File: config.mk
export PLATFORM = ihp-sg13g2
export DESIGN_NAME = rom_burst_reader
export DESIGN_NICKNAME = d
export VERILOG_FILES = /design/src/rtl/rom_burst_reader_pkg.sv /design/src/rtl/rom_adr_counter.sv /design/src/rtl/rom_burst_reader.sv
export SDC_FILE = /design/constraint.sdc
export NUM_CORES = 1
export LEC_CHECK = 0
export ABC_AREA = 1
export BUFFER_PORTS_ARGS = -buffer_cell sg13g2_buf_4
export CORE_MARGIN = 20
export CORE_UTILIZATION = 52
export DETAILED_ROUTE_END_ITERATION = 6
export PLACE_DENSITY_LB_ADDON = 0.05
export SKIP_LAST_GASP = 1
export SYNTH_ARGS = -nofsm -noshare
export SYNTH_HDL_FRONTEND = slang
export SYNTH_HIERARCHICAL = 1
export SYNTH_SLANG_ARGS = --single-unit
File: constraint.sdc
create_clock -name clk -period 2.13 [get_ports clk]
set_input_delay 0.1065 -clock clk [delete_from_list [all_inputs] [get_ports clk]]
set_output_delay 0.1065 -clock clk [all_outputs]
set_load 0.01 [all_outputs]
File: src/rtl/rom_burst_reader_pkg.sv
// Shared types and default sizing for the ROM burst reader.
package rom_burst_reader_pkg;

  localparam int K_DEF = 8;  // data width
  localparam int L_DEF = 4;  // ROM depth in words
  localparam int M_DEF = 2;  // ROM address width
  localparam int C_DEF = 8;  // burst length field width

  typedef enum logic [1:0] {
    IDLE   = 2'd0,
    FETCH  = 2'd1,
    STREAM = 2'd2,
    FIN    = 2'd3
  } state_t;

endpackage

File: src/rtl/rom_adr_counter.sv
// Loadable up-counter that wraps at L-1 back to 0. Depth L does not have to
// be a power of two, so the wrap is explicit rather than relying on overflow.
module rom_adr_counter #(
  parameter int L = 4,
  parameter int M = 2
) (
  input  logic         clk,
  input  logic         rst,
  input  logic         load,
  input  logic [M-1:0] load_val,
  input  logic         inc,
  output logic [M-1:0] count
);

  localparam logic [M-1:0] LAST_ADR = M'(L - 1);

  // Address register: load has priority over increment.
  always_ff @(posedge clk) begin
    // NOTE: sequential state always uses non-blocking (<=) so every register
    // samples the pre-edge values and simulation matches the synthesized flops.
    if (rst) begin
      count <= '0;
    end else if (load) begin
      count <= load_val;
    end else if (inc) begin
      count <= (count == LAST_ADR) ? '0 : count + M'(1);
    end
  end

endmodule

File: src/rtl/rom_burst_reader.sv
// Walks a burst of consecutive ROM addresses (modulo depth) and presents each
// word on a valid/ready stream with a last flag, one word per cycle.
module rom_burst_reader
  import rom_burst_reader_pkg::*;
#(
  parameter int K = K_DEF,
  parameter int L = L_DEF,
  parameter int M = M_DEF,
  parameter int C = C_DEF
) (
  input  logic         clk,
  input  logic         rst,
  input  logic         start,
  input  logic [M-1:0] start_adr,
  input  logic [C-1:0] burst_len,
  output logic [M-1:0] read_adr,
  input  logic [K-1:0] rom_data,
  output logic [K-1:0] out_data,
  output logic         out_valid,
  input  logic         out_ready,
  output logic         out_last,
  output logic         busy,
  output logic         done,
  output logic         err
);

  localparam logic [M:0] DEPTH = (M + 1)'(L);

  state_t       state, state_nxt;
  logic [C-1:0] remaining;
  logic         err_flag;
  logic         adr_load;
  logic         adr_inc;
  logic         hs;
  logic         adr_ok;
  logic         len_zero;

  assign hs       = out_valid & out_ready;
  assign adr_ok   = {1'b0, start_adr} < DEPTH;
  assign len_zero = (burst_len == '0);

  rom_adr_counter #(
    .L(L),
    .M(M)
  ) u_adr (
    .clk      (clk),
    .rst      (rst),
    .load     (adr_load),
    .load_val (start_adr),
    .inc      (adr_inc),
    .count    (read_adr)
  );

  // State register.
  always_ff @(posedge clk) begin
    if (rst) state <= IDLE;
    else     state <= state_nxt;
  end

  // Next-state logic and address counter controls.
  always_comb begin
    // NOTE: every output of this block gets a default first, so no path can
    // leave a signal unassigned and infer a latch.
    state_nxt = state;
    adr_load  = 1'b0;
    adr_inc   = 1'b0;
    unique case (state)
      IDLE: begin
        if (start) begin
          if (!adr_ok || len_zero) begin
            state_nxt = FIN;
          end else begin
            adr_load  = 1'b1;
            state_nxt = FETCH;
          end
        end
      end
      FETCH: begin
        adr_inc   = 1'b1;
        state_nxt = STREAM;
      end
      STREAM: begin
        if (hs) begin
          if (out_last) state_nxt = FIN;
          else          adr_inc   = 1'b1;
        end
      end
      FIN: begin
        state_nxt = IDLE;
      end
      default: state_nxt = IDLE;
    endcase
  end

  // Stream datapath: output word, last flag, remaining count and error flag.
  always_ff @(posedge clk) begin
    if (rst) begin
      out_data  <= '0;
      out_valid <= 1'b0;
      out_last  <= 1'b0;
      remaining <= '0;
      err_flag  <= 1'b0;
    end else begin
      unique case (state)
        IDLE: begin
          if (start) begin
            if (!adr_ok)       err_flag  <= 1'b1;
            else if (!len_zero) remaining <= burst_len;
          end
        end
        FETCH: begin
          out_data  <= rom_data;
          out_valid <= 1'b1;
          out_last  <= (remaining == C'(1));
          remaining <= remaining - C'(1);
        end
        STREAM: begin
          if (hs) begin
            if (out_last) begin
              out_valid <= 1'b0;
              out_last  <= 1'b0;
            end else begin
              out_data  <= rom_data;
              out_last  <= (remaining == C'(1));
              remaining <= remaining - C'(1);
            end
          end
        end
        FIN: begin
          err_flag <= 1'b0;
        end
        default: ;
      endcase
    end
  end

  assign busy = (state != IDLE);
  assign done = (state == FIN);
  assign err  = done & err_flag;

endmodule

### Word-level counts from Yosys, hierarchy flattened

Cells that the tools add are included.

| cells by class | value |
|---|---|
| order comparisons | 0 |
| eq/ne operators | 10 |
| div/mod/pow operators | 0 |
| shift-type cells | 0 |
| add/sub/neg operators | 2 |
| multiply operators | 0 |
| reduce and logical (&&, ||, !) cells | 11 |
| bitwise operators | 1 |
| multiplexer cells | 28 |

Operators with widths:

| kind | number |
|---|---|
| 2-to-1 mux 8 bit | 6 |
| case mux 8 bit (3 select lines) | 1 |
| case mux 8 bit (2 select lines) | 1 |
| 2-to-1 mux 2 bit | 7 |
| inequality test 2 bit, second input constant | 5 |
| 2-to-1 mux 1 bit | 9 |
| AND reduction 3 bit | 3 |
| equality test 8 x 1 -> 1 bit, second input constant | 1 |
| logical NOT 8 bit | 1 |
| case mux 2 bit (4 select lines) | 1 |
| subtractor 8 x 1 -> 8 bit, second input constant | 1 |
| equality test 2 bit, second input constant | 3 |
| case mux 1 bit (2 select lines) | 3 |
| nonzero test 2 bit | 3 |
| AND reduction 5 bit | 1 |
| nonzero test 3 bit | 1 |
| adder 2 x 1 -> 2 bit, second input constant | 1 |
| equality test 2 x 1 -> 1 bit, second input constant | 1 |
| logical NOT 2 bit | 1 |
| AND reduction 2 bit | 1 |
| AND 1 bit | 1 |

| word-level totals | value |
|---|---|
| bits in latches | 0 |
| input bits | 22 |
| word-level logic and storage cells | 58 |
| memory bits (writable) | 0 |
| memories kept | 0 |
| register bits after elaboration | 22 |
| ROM bits | 0 |

### Depth between registers and ports, before layout

| depth | value |
|---|---|
| depth in word-level cells | 5 |
| gate-level depth with buffers | 11 |
| mapped depth without buffers | 10 |

### Hierarchy

Netlist, hierarchy kept.

By module, submodules not included:

| module | area each (µm²) | sequential area each (µm²) | instances | cells an instance |
|---|---|---|---|---|
| rom_burst_reader | 2224.4 | 979.8 | 1 | 172 |
| rom_adr_counter | 286.7 | 98.0 | 1 | 22 |

### Worst setup path before layout

Ideal clock, no wire load.

| timing path | value |
|---|---|
| path type | register to register |
| from | register state[1] |
| to | register u_adr.count[1] |
| arrival time | 0.971 ns |
| data required time | 2.012 ns |
| path buffers | 0 |
| cell stages (with the launch flop) | 8 |
| slack | 1.041 ns |
| period minus slack after synthesis | 1.089 ns |
| cells stage by stage | dfrbpq_1 > nor2_2 > inv_1 > nor3_1 > nor2_2 > nand2_2 > nand2_2 > nor2_2 |

| on the way | value |
|---|---|
| cells in the longest elaborated chain, start to end | 3 |
| elaborated cells between the ends (all ways) | 7 |

Ends and longest elaborated chain:

| item | line | RTL |
|---|---|---|
| from (decl) | rom_burst_reader.sv:29 | `state_t state, state_nxt;` |
| from (signal assigned) | rom_burst_reader.sv:57 | `else state <= state_nxt;` |
| logical NOT 2 bit * | rom_burst_reader.sv:67 | `unique case (state)` |
| 2-to-1 mux 1 bit * | rom_burst_reader.sv:67 |  |
| named net adr_load | rom_burst_reader.sv:32 | `logic adr_load;` |
| 2-to-1 mux 2 bit or nonzero test 2 bit (tied branches) | - |  |
| to (signal assigned) | rom_adr_counter.sv:24 | `count <= load_val;` |
| to (signal assigned) | rom_adr_counter.sv:26 | `count <= (count == LAST_ADR) ? '0 : count + M'(1);` |
| to (decl) | rom_adr_counter.sv:12 | `output logic [M-1:0] count` |

The timed path passes the listed nets; every way through them passes the cells marked *.
A chain may end at the register's enable or synchronous reset.

### Final worst setup path

| timing path | value |
|---|---|
| from | register state[1] |
| to | register out_data[5] |

| on the way | value |
|---|---|
| cells in the longest elaborated chain, start to end | 3 |
| elaborated cells between the ends (all ways) | 7 |

Ends and longest elaborated chain:

| item | line | RTL |
|---|---|---|
| equality test 2 bit or equality test 2 x 1 -> 1 bit (tied branches) | rom_burst_reader.sv:104 | `unique case (state)` |
| inequality test 2 bit (no line) or nonzero test 2 bit (tied branches) | - |  |
| AND reduction 3 bit (no line) | - |  |
| to (signal assigned) | rom_burst_reader.sv:112 | `out_data <= rom_data;` |
| to (signal assigned) | rom_burst_reader.sv:123 | `out_data <= rom_data;` |
| to (decl) | rom_burst_reader.sv:18 | `output logic [K-1:0] out_data,` |

Several ways; a longest one is shown, not always the timed one.

==> out/qor.csv <==
metric,value,unit
via-per-instance ratio,5.05,
layout cell share with drive strength beyond 1,23.7,%
Core Area,0.00444,sq mm
Nets,279,
per-cell routed wire length,17.9,um
total CTS buffers,5,
CTS max path bufs,2,
gr ovfl total,0,
total die area,0.0120,sq mm
kind of end point of the critical path,register,
drt first pass iters,4,
most common cell in the netlist,nand2_1,
"Seq/Total Area, Yosys",42.9,%
status,finished clean,
Final period util,64.6,%
DRC Markers,0,
xor and xnor fraction of the mapped netlist area,1.73,%
Worst R2R Start,state[1],
initial antenna violation count,0,
CTS root buf,buf_2,
Initial DRC Count,86,
Multi-input gate area,0.00116,sq mm
Max-slew headroom,80.2,%
"Clk Latency, worst-skew pair",0.21,ns
mux cell area share after synthesis,0,%
Layout fillers,228,
number of max-cap violations,0,
Worst Setup EP,out_data[5],
Setup-failing EPs final,0,
"Top FF cell, synth",dfrbpq_1,
pre-CTS setup slack,0.802,ns
fmax,0.727,GHz
Die Span Y,109,um
FF-to-FF path depth,8,
top post-synthesis cells by area,"dfrbpq_1 43%, nand2_1 11%, nor2_1 7.8%",
simple-gate share of the synthesized area,32.4,%
Reg2Reg Setup Slack,0.75,ns
area delta synth->final,27.1,%
RSZ-0062 raised after global routing,no,
Synth Area per Inst,12.9,sq um
largest net degree at the start of global routing,9,
TNS Setup,0,ns
clk sink count,22,
Placer Congestion,0.523,
Power Density,585,mW/mm^2
reg2reg end,out_data[5],
share of the synthesized area in the top cell type,42.9,%
CP required,2.21,ns
startpoint types,register,
Crit. Startpoint,state[1],
H-tree depth,2,
# hold bufs at CTS,0,
Crit Path Class,register to register,
Max Slew Vio Count,0,
via count,1298,
Min Hold Slack,0.0483,ns
Worst Path Arrival,1.46,ns
Initial Utilization,56.5,%
ant diodes,0,
Cells after Synth,194,
flop and latch count out of synthesis,22,
Port Buffers,35,
vias in the first global route,1257,
Synth warnings,4,
final WL,4.61,mm
compound-gate portion of the synthesized area,12.2,%
"top cells by count, synth","37 x nand2_1, 27 x nor2_1, 25 x inv_1",
Setup Skew,0.00964,ns
num rows,17,
Clock transition at path regs,0.07,ns
CP max FO,7,
Static Leak,95.6,nW
number of I/O pins,37,
post-CTS repair timing setup buffer count,0,
Die Width,109,um
Antenna Nets Post-Route,0,
FF+latch area,0.00108,sq mm
hpwl dp,3.83,mm
cell area after synthesis,0.00251,sq mm
global-route wire length before repair,7.47,mm
post-CTS sizing,0,
HP Class,primary input to register,
Unique masters post-synth,26,
largest family of logic cells by synthesized area,simple AND/OR/NAND/NOR gates,
Overall Global Routing Usage,5.56,%
post-synth top area cell,dfrbpq_1,
clock tree from TritonCTS,done,
Final Hold Vio Count,0,
tap cells,0,
Total Power,1.87,mW
Worst VDD drop,4840,uV
pins over their fanout limit,0,
final worst slack,0.754,ns
Tightest Pin Transition,0.496,ns
crit path time final,1.38,ns
==> how the worst min path moves through the flow <==
stage,startpoint,endpoint,slack [ns],depth (start not counted)
2_1_floorplan,rst,out_last,0.16,1
3_3_place_gp,rst,out_last,0.26,2
3_5_place_dp,rst,out_last,0.26,2
4_1_cts,rst,out_last,0.04,2
5_1_grt,rst,out_last,0.02,2
6_report,rst,out_last,0.05,2
==> registers in the layout (all words and copies together) (netlist names) <==
signal and cells:
out_valid 1, out_data 8, u_adr/count 2, out_last 1, state 2, remaining 8
==> where the power goes <==
| group | total, mW | switching (mW) | internal [mW] |
|---|---|---|---|
| logic | 0.830 | 0.463 | 0.366 |
| registers | 0.898 | 0.0917 | 0.807 |
| clock network | 0.139 | 0.0896 | 0.0498 |
==> critical path, cell delays in order, from the launching register on <==
cell      delay (ns)
dfrbpq_1        0.26
nor2_2          0.09
nor2_2          0.14
nand2_2         0.09
nor2_2          0.15
buf_1           0.18
buf_1           0.18
o21ai_1         0.09
a21oi_1         0.07
==> cell families (layout without fill, tap and decap cells) <==
kind of cell,Yosys count,after routing
and+or+nand+nor,98,98
xor gates and xnor gates,3,3
DFF,22,22
AOI/OAI and AO/OA,33,33
other,3,23
buffers and inverters,35,78
==> stage by stage <==
step / cell area [sq um] / util (%) / std cells
3_3_place_gp: 3140 / 70.6 / 250
2_1_floorplan: 2660 / - / 214
5_1_grt: 3190 / 71.9 / 257
6_report: 3190 / 71.9 / 257
3_5_place_dp: 3140 / 70.6 / 250
4_1_cts: 3190 / 71.9 / 257
==> final cells by class <==
| class | instances | area share [%] |
|---|---|---|
| Tie cell | 23 | 5.23 |
| Multi-Input combinational cell | 134 | 36.4 |
| Sequential cell | 22 | 33.8 |
| Clock buffer | 5 | 1.42 |
| Timing Repair Buffer | 41 | 17.3 |
| Clock inverter | 2 | 0.341 |
| Inverter | 30 | 5.51 |
==> metal layers <==
metal / global-route usage, % / share of wire (%) / vias up / wire [um]
Metal1: - / - / 718 / -
Metal2: 14.5 / 54 / 549 / 2490
Metal3: 8.45 / 43 / 31 / 1990
Metal4: 0.0794 / 2.9 / 0 / 132
Metal5: 0 / 0 / - / 0
==> layout by cell type, fill, tap and decap left out, drive strengths merged <==
master   n
nand2   43
a21oi   21
nor3     4
nor2    35
nand4    1
dfrbpq  22
o21ai   11
and3     1
a22oi    1
nand3b   1
tiehi   22
nand2b   4
tielo    1
nor2b    4
xnor2    3
nand3    5
inv     32
buf     46
No activity file was read; power rests on OpenSTA's default activity.
